$ cat src/rtl/mux_scan_if.sv
// Channel-mux scan bus: start/mask request, mux select/return and snapshot handshake.
// master = scan controller, slave = requester/downstream/mux side.
interface mux_scan_if;
    logic        start;
    logic [15:0] chan_mask;
    logic [3:0]  sel;
    logic        mux_out;
    logic [15:0] snap_data;
    logic        snap_valid;
    logic        snap_ready;
    logic        busy;

    modport master (
        input  start, chan_mask, mux_out, snap_ready,
        output sel, snap_data, snap_valid, busy
    );

    modport slave (
        output start, chan_mask, mux_out, snap_ready,
        input  sel, snap_data, snap_valid, busy
    );
endinterface

$ cat src/rtl/mux_scan_ctrl.sv
// Scan sequencer for the 16:1 single-bit channel mux: steps the select over the enabled
// channels, waits a settle time on each, samples, and hands out a 16-bit snapshot.
//
// state | meaning
// IDLE  | waiting for start; sel holds its last value
// SCAN  | settling/sampling enabled channels in ascending order
// HOLD  | snapshot valid, waiting for snap_ready
module mux_scan_ctrl #(
    parameter int SETTLE_CYCLES = 1,
    parameter int CNT_W         = 4
) (
    input  logic        clk,
    input  logic        rst_n,
    mux_scan_if.master  bus
);
    typedef enum logic [1:0] {IDLE, SCAN, HOLD} state_t;

    localparam logic [CNT_W-1:0] SETTLE_INIT = CNT_W'(SETTLE_CYCLES);

    state_t           state;
    logic [3:0]       sel_q;
    logic [15:0]      snap_data_q;
    logic             snap_valid_q;
    logic             busy_q;
    logic [15:0]      mask_q;
    logic [15:0]      capture;
    logic [CNT_W-1:0] cnt;

    logic [15:0]      above_sel;
    logic             has_next;
    logic [15:0]      capture_next;

    function automatic logic [3:0] lowest_set(input logic [15:0] v);
        logic [3:0] idx;
        idx = 4'd0;
        for (int i = 15; i >= 0; i--) begin
            if (v[i]) idx = 4'(i);
        end
        return idx;
    endfunction

    // Channels strictly above the current select that are still to be visited.
    always_comb begin
        above_sel           = mask_q & (16'hFFFE << sel_q);
        has_next            = |above_sel;
        capture_next        = capture;
        capture_next[sel_q] = bus.mux_out;
    end

    always_ff @(posedge clk or negedge rst_n) begin
        if (!rst_n) begin
            state        <= IDLE;
            sel_q        <= 4'd0;
            snap_data_q  <= 16'd0;
            snap_valid_q <= 1'b0;
            busy_q       <= 1'b0;
            mask_q       <= 16'd0;
            capture      <= 16'd0;
            cnt          <= '0;
        end else begin
            case (state)
                IDLE: begin
                    if (bus.start) begin
                        mask_q  <= bus.chan_mask;
                        capture <= 16'd0;
                        busy_q  <= 1'b1;
                        if (bus.chan_mask != 16'd0) begin
                            sel_q <= lowest_set(bus.chan_mask);
                            cnt   <= SETTLE_INIT;
                            state <= SCAN;
                        end else begin
                            snap_data_q  <= 16'd0;
                            snap_valid_q <= 1'b1;
                            state        <= HOLD;
                        end
                    end
                end
                SCAN: begin
                    if (cnt != '0) begin
                        cnt <= cnt - 1'b1;
                    end else begin
                        capture <= capture_next;
                        if (has_next) begin
                            sel_q <= lowest_set(above_sel);
                            cnt   <= SETTLE_INIT;
                        end else begin
                            snap_data_q  <= capture_next;
                            snap_valid_q <= 1'b1;
                            state        <= HOLD;
                        end
                    end
                end
                HOLD: begin
                    if (bus.snap_ready) begin
                        snap_valid_q <= 1'b0;
                        busy_q       <= 1'b0;
                        state        <= IDLE;
                    end
                end
                default: begin
                    state        <= IDLE;
                    snap_valid_q <= 1'b0;
                    busy_q       <= 1'b0;
                end
            endcase
        end
    end

    assign bus.sel        = sel_q;
    assign bus.snap_data  = snap_data_q;
    assign bus.snap_valid = snap_valid_q;
    assign bus.busy       = busy_q;
endmodule

$ cat src/flat_wrapper.sv
// flat-port wrapper written by rule: the top's interface ports become plain ports
module mux_scan_ctrl_flat 
#(
    parameter int SETTLE_CYCLES = 1,
    parameter int CNT_W         = 4
)
  (clk, rst_n, bus_start, bus_chan_mask, bus_mux_out, bus_snap_ready, bus_sel, bus_snap_data, bus_snap_valid, bus_busy);
  mux_scan_if bus_i ();
  input  logic clk;
  input  logic rst_n;
  input wire logic [$bits(bus_i.start)-1:0] bus_start;
  input wire logic [$bits(bus_i.chan_mask)-1:0] bus_chan_mask;
  input wire logic [$bits(bus_i.mux_out)-1:0] bus_mux_out;
  input wire logic [$bits(bus_i.snap_ready)-1:0] bus_snap_ready;
  output wire logic [$bits(bus_i.sel)-1:0] bus_sel;
  output wire logic [$bits(bus_i.snap_data)-1:0] bus_snap_data;
  output wire logic [$bits(bus_i.snap_valid)-1:0] bus_snap_valid;
  output wire logic [$bits(bus_i.busy)-1:0] bus_busy;
  assign bus_i.start = bus_start;
  assign bus_i.chan_mask = bus_chan_mask;
  assign bus_i.mux_out = bus_mux_out;
  assign bus_i.snap_ready = bus_snap_ready;
  assign bus_sel = bus_i.sel;
  assign bus_snap_data = bus_i.snap_data;
  assign bus_snap_valid = bus_i.snap_valid;
  assign bus_busy = bus_i.busy;
  mux_scan_ctrl #(.SETTLE_CYCLES(SETTLE_CYCLES), .CNT_W(CNT_W)) u_core (.clk(clk), .rst_n(rst_n), .bus(bus_i));
endmodule
$ cat config.mk
export PLATFORM = ihp-sg13g2
export DESIGN_NAME = mux_scan_ctrl_flat
export DESIGN_NICKNAME = d
export VERILOG_FILES = /design/src/rtl/mux_scan_if.sv /design/src/rtl/mux_scan_ctrl.sv /design/src/flat_wrapper.sv
export SDC_FILE = /design/constraint.sdc
export NUM_CORES = 1
export LEC_CHECK = 0
export ABC_AREA = 1
export CAP_MARGIN = 20
export CORE_MARGIN = 18
export CORE_UTILIZATION = 30
export CTS_BUF_LIST = sg13g2_buf_8
export DETAILED_ROUTE_END_ITERATION = 6
export DONT_BUFFER_PORTS = 1
export GPL_TIMING_DRIVEN = 1
export HOLD_SLACK_MARGIN = 0.1
export SLEW_MARGIN = 20
export SYNTH_ARGS = -nofsm -noshare
export SYNTH_HDL_FRONTEND = slang
export SYNTH_SLANG_ARGS = --single-unit
$ cat constraint.sdc
create_clock -name clk -period 3.3 [get_ports clk]
set_clock_uncertainty 0.15 [all_clocks]
set_input_delay 0.165 -clock clk [delete_from_list [all_inputs] [get_ports clk]]
set_output_delay 0.165 -clock clk [all_outputs]
set_load 0.02 [all_outputs]
After elaboration in Yosys (flattened, before gate mapping) --
Index checks and enable logic that the tools add are counted.
Cells by class: equal/unequal tests 10, reductions and logical operators 14, $lt $le $gt $ge 2, add/sub/neg operators 1, mux-type cells 67, shift-type cells 1, bitwise gates (word level) 2
Operators with widths (number):
- $mux 4 | 40
- $mux 16 | 6
- $pmux 16 s2 | 2
- $and 16x16->16 | 1
- $bwmux 16 | 1
- $pmux 4 s2 | 2
- $reduce_bool 16->1 | 1
- $reduce_or 16->1 | 1
- $shl 16x4->16 const A | 1
- $reduce_and 5->1 | 3
- $mux 2 | 5
- $ne 2x2->1 const B | 5
- $reduce_and 4->1 | 2
- $mux 1 | 7
- $pmux 1 s3 | 2
- $pmux 2 s3 | 1
- $reduce_and 3->1 | 2
- $lt 4x5->1 const B | 1
- $demux 1 s4 | 1
- $ge 4x1->1 const B | 1
- $ne 2x1->1 const B | 2
- $reduce_bool 4->1 | 1
- $sub 4x1->4 const B | 1
- $ne 3x1->1 const B | 1
- 7 further kinds | 7
Word-level totals: bits of input ports 21, flip-flop bits (word level) 60, logic and storage cells 105, output and inout port bits 22

Logic depth before layout (Yosys ltp) --
Gate-level depths: netlist of run 1.
depth after elaboration 21, depth in mapped cells 20

Worst setup path after synthesis of run 1 --
Ideal clock, no wire load.
kind register to register, from register u_core.sel_q[2] (netlist: u_core.bus.sel[2]), to register u_core.snap_data_q[5] (netlist: u_core.bus.snap_data[5]), cell stages (with the launch flop) 13, arrival time 1.334 ns, library setup time 0.129 ns, path slack 1.687 ns, path buffers 3, data required time 3.021 ns, cells stage by stage dfrbpq_1 > buf_8 > nand3_1 > nand2_1 > nor2b_2 > nand3_1 > nor3_2 > nand2_2 > o21ai_1 > nand2_2 > buf_8 > buf_16 > o21ai_1
On the way: longest elaborated chain between the ends 8, elaborated cells between the ends (all ways) 14
RTL lines:
- from (decl) | RTL line mux_scan_ctrl.sv:21 | logic [3:0] sel_q;
- from (signal assigned) | RTL line mux_scan_ctrl.sv:68 | sel_q <= lowest_set(bus.chan_mask);
- from (signal assigned) | RTL line mux_scan_ctrl.sv:84 | sel_q <= lowest_set(above_sel);
- $lt 4x5->1 (implied by the code) / $ge 4x1->1 (equally long branches) | RTL line mux_scan_ctrl.sv:47 | capture_next[sel_q] = bus.mux_out;
- $logic_and 1x1->1 (implied by the code) | RTL line mux_scan_ctrl.sv:47
- $mux 1 (implied by the code) | RTL line mux_scan_ctrl.sv:47
- $demux 1 s4 | RTL line mux_scan_ctrl.sv:47
- $bwmux 16 | RTL line mux_scan_ctrl.sv:47
- $mux 16 | RTL line mux_scan_ctrl.sv:83 | if (has_next) begin
- $mux 16 | RTL line mux_scan_ctrl.sv:79 | if (cnt != '0) begin
- $pmux 16 s2 | RTL line mux_scan_ctrl.sv:61 | case (state)
- to (signal assigned) | RTL line mux_scan_ctrl.sv:87 | snap_data_q <= capture_next;
- to (decl) | RTL line mux_scan_ctrl.sv:22 | logic [15:0] snap_data_q;
Several ways; a longest one is shown, not always the timed one. The select of a mux whose other input is x is not followed. A chain may end at the register's enable or synchronous reset.

Final worst setup path of run 1 --
from register u_core.sel_q[2] (netlist: u_core.bus.sel[2]), to register u_core.snap_data_q[1] (netlist: u_core.bus.snap_data[1])
The elaborated chain is that of the path after synthesis.

==> run summary, run 1 <==
Status: complete, but fails checks
Failing checks: max-fanout violations
DR vias: 2,723
CP Data Required Time: 3.24 ns
Count leader, synth: nand2_1
Largest family of logic cells by synthesized area: simple AND/OR/NAND/NOR gates
Final Slew Violations: 0
Post-synthesis compound-gate area fraction: 12.0%
Largest net degree at the start of global routing: 60
Min Tclk post-route: 2.22 ns
DP Cell Count: 388
Simple-Gate Fraction of Synth Area: 27.0%
DPL Wire Length: 8.19 mm
Chip width: 176 µm
Skew-Pair Late Insertion Delay: 0.22 ns
CTS tree: done
GR Overflow Total: 0
Crit path kind: register to register
Non-filler instance count after layout: 441
Total Nets Final: 459
Clk pin slew, worst setup/hold paths: 0.03 ns
Post-CTS Setup Inserts: 0
First-pass GRT wire length: 17.2 mm
Setup TNS: 0 ns
Num CTS Buffers: 17
Synth area leader: dfrbpq_1
Die ar.: 30,800 µm²
Period utilisation layout: 67.2%
Post-synth top cells: 81 x nand2_1, 59 x dfrbpq_1, 42 x o21ai_1, 36 x inv_1, 34 x a21oi_1
Final Power: 0.00309 W
Critical path peak fanout: 8
ANT cells: 0
Worst path max stage delay: 0.28 ns
R2R cell count: 15
Sequential fraction of the synthesis area: 49.5%
Ranking of synthesized cells by area: dfrbpq_1 49%, nand2_1 10%, o21ai_1 6.5%
Placement row count: 36
Buffers on Ports: 0
Placed Area: 5730 µm²
Top_reg_cell synth: dfrbpq_1
Area Growth Syn to Fin: 12.8%
H-tree Lvls: 4
Total GRT Usage: 4.90%
Slew margin rel.: 82.8%
Most used cell, CP: buf_1
Worst setup path start: u_core.bus.sel[2]
Setup crit end: u_core.bus.snap_data[1]
Share of layout cells above drive strength 1: 7.71%
Syn. warnings: 1
Crit path launch type: register
DR DRC count: 0
Synth Instances: 386
Final Core Density: 34.8%
# clock sinks: 59
Final ANT Viol Nets: 0
Slowest cell on crit path: dfrbpq_1
Max-fanout violation count: 1
Initial antenna violation count: 0
Hold Fails Final Rpt: 0
First-pass DRT Iterations: 4
Syn Std Cell Area: 5840 µm²
Leak: 805 nW
Worst setup EP type: register
RSZ-0062 raised after global routing: false
Syn Area/Cell: 15.1 µm²
Pwr dens: 468 nW/µm²
Initial Utilization: 30.8%
Final WL: 10.9 mm
Via/cell ratio: 6.17
R2R Path Start: u_core.bus.sel[2]
DRT iter0 DRCs: 137
Post-Syn Nets: 407
Synth top area share: 49.5%
GP Congestion: 0.502
Design Area, Final: 6590 µm²
Worst slew pin tran: 0.431 ns
Max_cap viols: 0
Multiplexer share of the synthesized area: 4.04%
F_max: 0.451 GHz
Root Driver: buf_8
FF-to-FF setup slack: 1.08 ns
Die Span Y: 176 µm
Worst EP arrival: 2.15 ns
Worst-path cell chain: buf_1, nor2_2, buf_1, and2_1, nand2_1, inv_1, nor2_1, nand2_1, nor2_2, nand2_2, o21ai_1, nand2_2, buf_1, buf_1, o21ai_1
Endpoints failing setup: 0
Reg-to-Reg End: u_core.bus.snap_data[1]
Core area: 18,900 µm²
Synth unique cells: 25
Clock Path Buffers: 2
Vias in the first global route: 2,777
# Taps: 0
WL/cell: 24.7 µm
Hold Crit Class: register to register
IO Count: 43
XOR/XNOR share of the synthesized area: 0%
Post-synthesis sequential element count: 59
Max VDD drop: 0.0216 V
[final cells by class]
cell class,instances,area [µm²]
clock buffers,17,401
clock inverters,5,27.2
fillers,1241,12400
inverters,37,207
multi-input cells,275,2510
flip-flops and latches,59,2890
repair buffers,48,548
[how the worst min path moves through the flow]
| stage | from | endpoint | slack [ns] | depth (start not counted) |
|---|---|---|---|---|
| detailed placement | u_core.cnt[3] | u_core.cnt[3] | 0.11 | 2 |
| floorplan | u_core.cnt[3] | u_core.cnt[3] | 0.1 | 2 |
| CTS | u_core.cnt[3] | u_core.cnt[3] | 0.12 | 2 |
| global route | u_core.cnt[3] | u_core.cnt[3] | 0.13 | 2 |
| global placement | u_core.cnt[3] | u_core.cnt[3] | 0.10 | 2 |
| finish | u_core.cnt[3] | u_core.cnt[3] | 0.12 | 2 |
[critical path, delay by kind of cell, from the launching register on]
| family | cells | cell delay (ns) |
|---|---|---|
| compound gates | 2 | 0.23 |
| buf+inv | 5 | 0.71 |
| flops | 1 | 0.28 |
| simple gates | 8 | 0.70 |
[metal layers]
metal / track usage (%) / wire, µm / vias up
Metal1: - / - / 1437
Metal2: 11.7 / 5440 / 1226
Metal3: 8.25 / 5030 / 57
Metal4: 0 / 409 / 3
Metal5: 0 / 14 / -
[placed cells by master (no fill, tap or decap)]
master | netlist | routed
nand2_2 | 6 | 6
nor3_1 | 8 | 8
nor2_1 | 30 | 30
nand3_1 | 24 | 24
nor4_1 | 5 | 5
dfrbpq_1 | 59 | 59
nand2b_1 | 2 | 2
nand4_1 | 2 | 2
a21oi_1 | 34 | 34
nor2b_1 | 3 | 3
nor2_2 | 6 | 6
inv_1 | 36 | 41
a22oi_1 | 1 | 1
buf_8 | 5 | 17
inv_4 | 1 | 1
buf_1 | 8 | 26
nor2b_2 | 3 | 3
and2_1 | 1 | 1
mux2_1 | 13 | 13
nand3b_1 | 13 | 13
nand2_1 | 81 | 81
o21ai_1 | 42 | 42
nor3_2 | 1 | 1
dlygate4sd3_1 | 0 | 22
[power by group]
group | switching [W] | total [W] | internal (W)
clock network | 0.000199 | 0.000578 | 0.000378
logic | 0.000580 | 0.000954 | 0.000374
registers | 0.000171 | 0.00155 | 0.00138
total | 0.000950 | 0.00309 | 0.00213
[state kept, by name (all words and copies together), names as in the netlist]
name and count:
u_core.bus.snap_data 16, u_core.capture 16, u_core.mask_q 15, u_core.bus.sel 4, u_core.cnt 4, u_core.state 2, u_core.bus.busy 1, u_core.bus.snap_valid 1
[per-stage QoR]
step,setup WS (ns),hold slack (ns)
after floorplan,1.69,0.0965
after CTS,1.07,0.117
after global placement,1.16,0.105
after detailed placement,1.09,0.109
final,1.08,0.118
after global routing,0.820,0.130
[logic make-up (layout without fill, tap and decap cells)]
logic type,Yosys count,count (layout)
and+or+nand+nor,185,185
DFF,59,59
buffers and inverters,52,107
AOI/OAI and AO/OA,77,77
muxes,13,13
[timing repair]
item,CTS,global route
hold buffers,22,0
resized for setup,0,0
hold endpoints to repair,79,0
Power figures use the tool's default switching activity.
==> run 2: changes to the inputs <==
==> constraint.sdc (replaced) <==
create_clock -name clk -period 2.1 [get_ports clk]
set_clock_uncertainty 0.15 [all_clocks]
set_input_delay 0.105 -clock clk [delete_from_list [all_inputs] [get_ports clk]]
set_output_delay 0.105 -clock clk [all_outputs]
set_load 0.02 [all_outputs]
==> run 2 against run 1 <==
Net effect: the run still ends with max-fanout violations unresolved; power is 59% higher; flip-flop and latch count stayed put; sequential power is 59% higher; global-route usage is 0.20 points higher; worst setup slack worse by 0.87 ns; final area is 0.55% higher; die area stayed put; clock power is 60% higher; via count is 0.18% higher; wire length is 4.8% higher; critical path type unchanged.
==> run summary, run 2 (synthesis gave the netlist of run 1 again) <==
# Taps: 0
Worst-path cell chain: inv_1, nand3b_1, nand2_1, nor2_2, inv_1, nor2_2, nand2_2, o21ai_1, nand2_2, buf_1, mux2_1
CTS tree: done
Area Growth Syn to Fin: 13.4%
Total Nets Final: 464
F_max: 0.530 GHz
Fin worst setup slack: 0.215 ns
Critical path peak fanout: 8
Crit path launch type: register
Die ar.: 30,800 µm²
Pwr dens: 738 nW/µm²
Max-fanout violation count: 1
Worst setup EP type: register
Num CTS Buffers: 17
Failing checks: max-fanout violations
Gr busiest metal: Metal2
Max_cap viols: 0
Hold Crit Class: input pin to register
Place WS: 0.217 ns
Worst path max stage delay: 0.33 ns
Vias in the first global route: 2,847
Total GRT Usage: 5.10%
GR Overflow Total: 0
Routing usage on Metal2: 12.3%
Metal4 usage: 0%
Via/cell ratio: 6.12
Fillcell total: 1,250
Final WL: 11.4 mm
Worst slew pin tran: 0.329 ns
Status: complete, but fails checks
Hold Fails Final Rpt: 0
Chip width: 176 µm
Largest net degree at the start of global routing: 60
DR DRC count: 0
Leak: 799 nW
Core area: 18,900 µm²
Min Tclk post-route: 1.89 ns
First-pass DRT Iterations: 4
RSZ-0062 raised after global routing: false
DR vias: 2,728
Final Slew Violations: 0
Skew-Pair Late Insertion Delay: 0.22 ns
Reg area: 2890 µm²
Root Driver: buf_8
Final ANT Viol Nets: 0
Initial antenna violation count: 0
IO Count: 43
Multi-input gate area: 2510 µm²
Clock Path Buffers: 2
Share of layout cells above drive strength 1: 7.62%
Slew margin rel.: 86.9%
Crit path kind: register to register
First-pass GRT wire length: 17.8 mm
Initial Utilization: 30.8%
# clock sinks: 59
Period utilisation layout: 89.8%
Most frequent cells in the layout: 81 x nand2_1, 59 x dfrbpq_1, 42 x o21ai_1
H-tree Lvls: 4
Setup TNS: 0 ns
Slowest cell on crit path: dfrbpq_1
Buffers on Ports: 0
Placement row count: 36
CP Data Required Time: 2.05 ns
Crit path buf inv count: 3
WL/cell: 25.6 µm
Commonest non-fill, non-tap cell in the layout: nand2_1
Crit-path leading delay family: simple AND/OR/NAND/NOR gates
Post-cts resize count: 0
ANT cells: 0
GR Util Metal3: 8.48%
Detail Route Metal3 WL: 5.31 mm
Max VDD drop: 0.0159 V
DRT iter0 DRCs: 104
Endpoints failing setup: 0
Routed length on Metal2: 5.95 mm
DPL Wire Length: 8.35 mm
Clk pin slew, worst setup/hold paths: 0.03 ns
Die Span Y: 176 µm
Metal4 wire length: 158 µm
GP Congestion: 0.508
Worst EP arrival: 1.84 ns
run 2: area by class of cell:
cell class / instances / share of cell area, %
Clock buffer: 17 / 6.05
Multi-Input combinational cell: 275 / 37.9
Timing Repair Buffer: 53 / 8.82
Inverter: 37 / 3.12
Sequential cell: 59 / 43.6
Clock inverter: 5 / 0.411
run 2: power breakdown:
part / internal, W / switching (W)
Sequential: 0.00217 / 0.000288
Clock: 0.000594 / 0.000331
Combinational: 0.000589 / 0.000915
run 2: per-stage QoR:
step                hold slack [ns]  utilization (%)  total power (W)  area (µm²)  std cells
global placement             0.0863             30.5          0.00387        5770        393
global route                  0.117             35.0          0.00520        6620        446
CTS                           0.108             34.6          0.00491        6560        437
floorplan                    0.0520                -          0.00356        5840        386
detailed placement           0.0858             30.5          0.00391        5770        393
finish                        0.104             35.0          0.00489        6620        446
run 2: layer usage:
layer	share of wire, %	vias to the layer above
Metal1	-	1449
Metal2	52	1243
Metal3	47	36
Metal4	1.4	0
Metal5	0	-
run 2: final timing paths:
| check | from | endpoint | slack [ns] | depth (start not counted) |
|---|---|---|---|---|
| setup reg to reg | u_core.bus.sel[3] | u_core.bus.snap_data[0] | 0.21 | 11 |
| max in group asynchronous | rst_n | u_core.mask_q[13] | 0.77 | 4 |
| hold reg to reg | u_core.cnt[3] | u_core.cnt[3] | 0.12 | 2 |
| min in group asynchronous | rst_n | u_core.mask_q[14] | 0.46 | 2 |
| hold / removal | bus_mux_out | u_core.capture[11] | 0.10 | 3 |
| setup / recovery | u_core.bus.sel[3] | u_core.bus.snap_data[0] | 0.21 | 11 |
run 2: what timing repair did:
| action | 4_1_cts | 5_1_grt |
|---|---|---|
| hold buffers | 22 | 0 |
| endpoints found under the hold margin | 95 | 0 |
| setup buffers | 0 | 0 |
run 2: tightest hold or removal path: cells and delay by family:
family / cells / cell delay [ns]
simple gates: 2 / 0.18
mux: 1 / 0.13
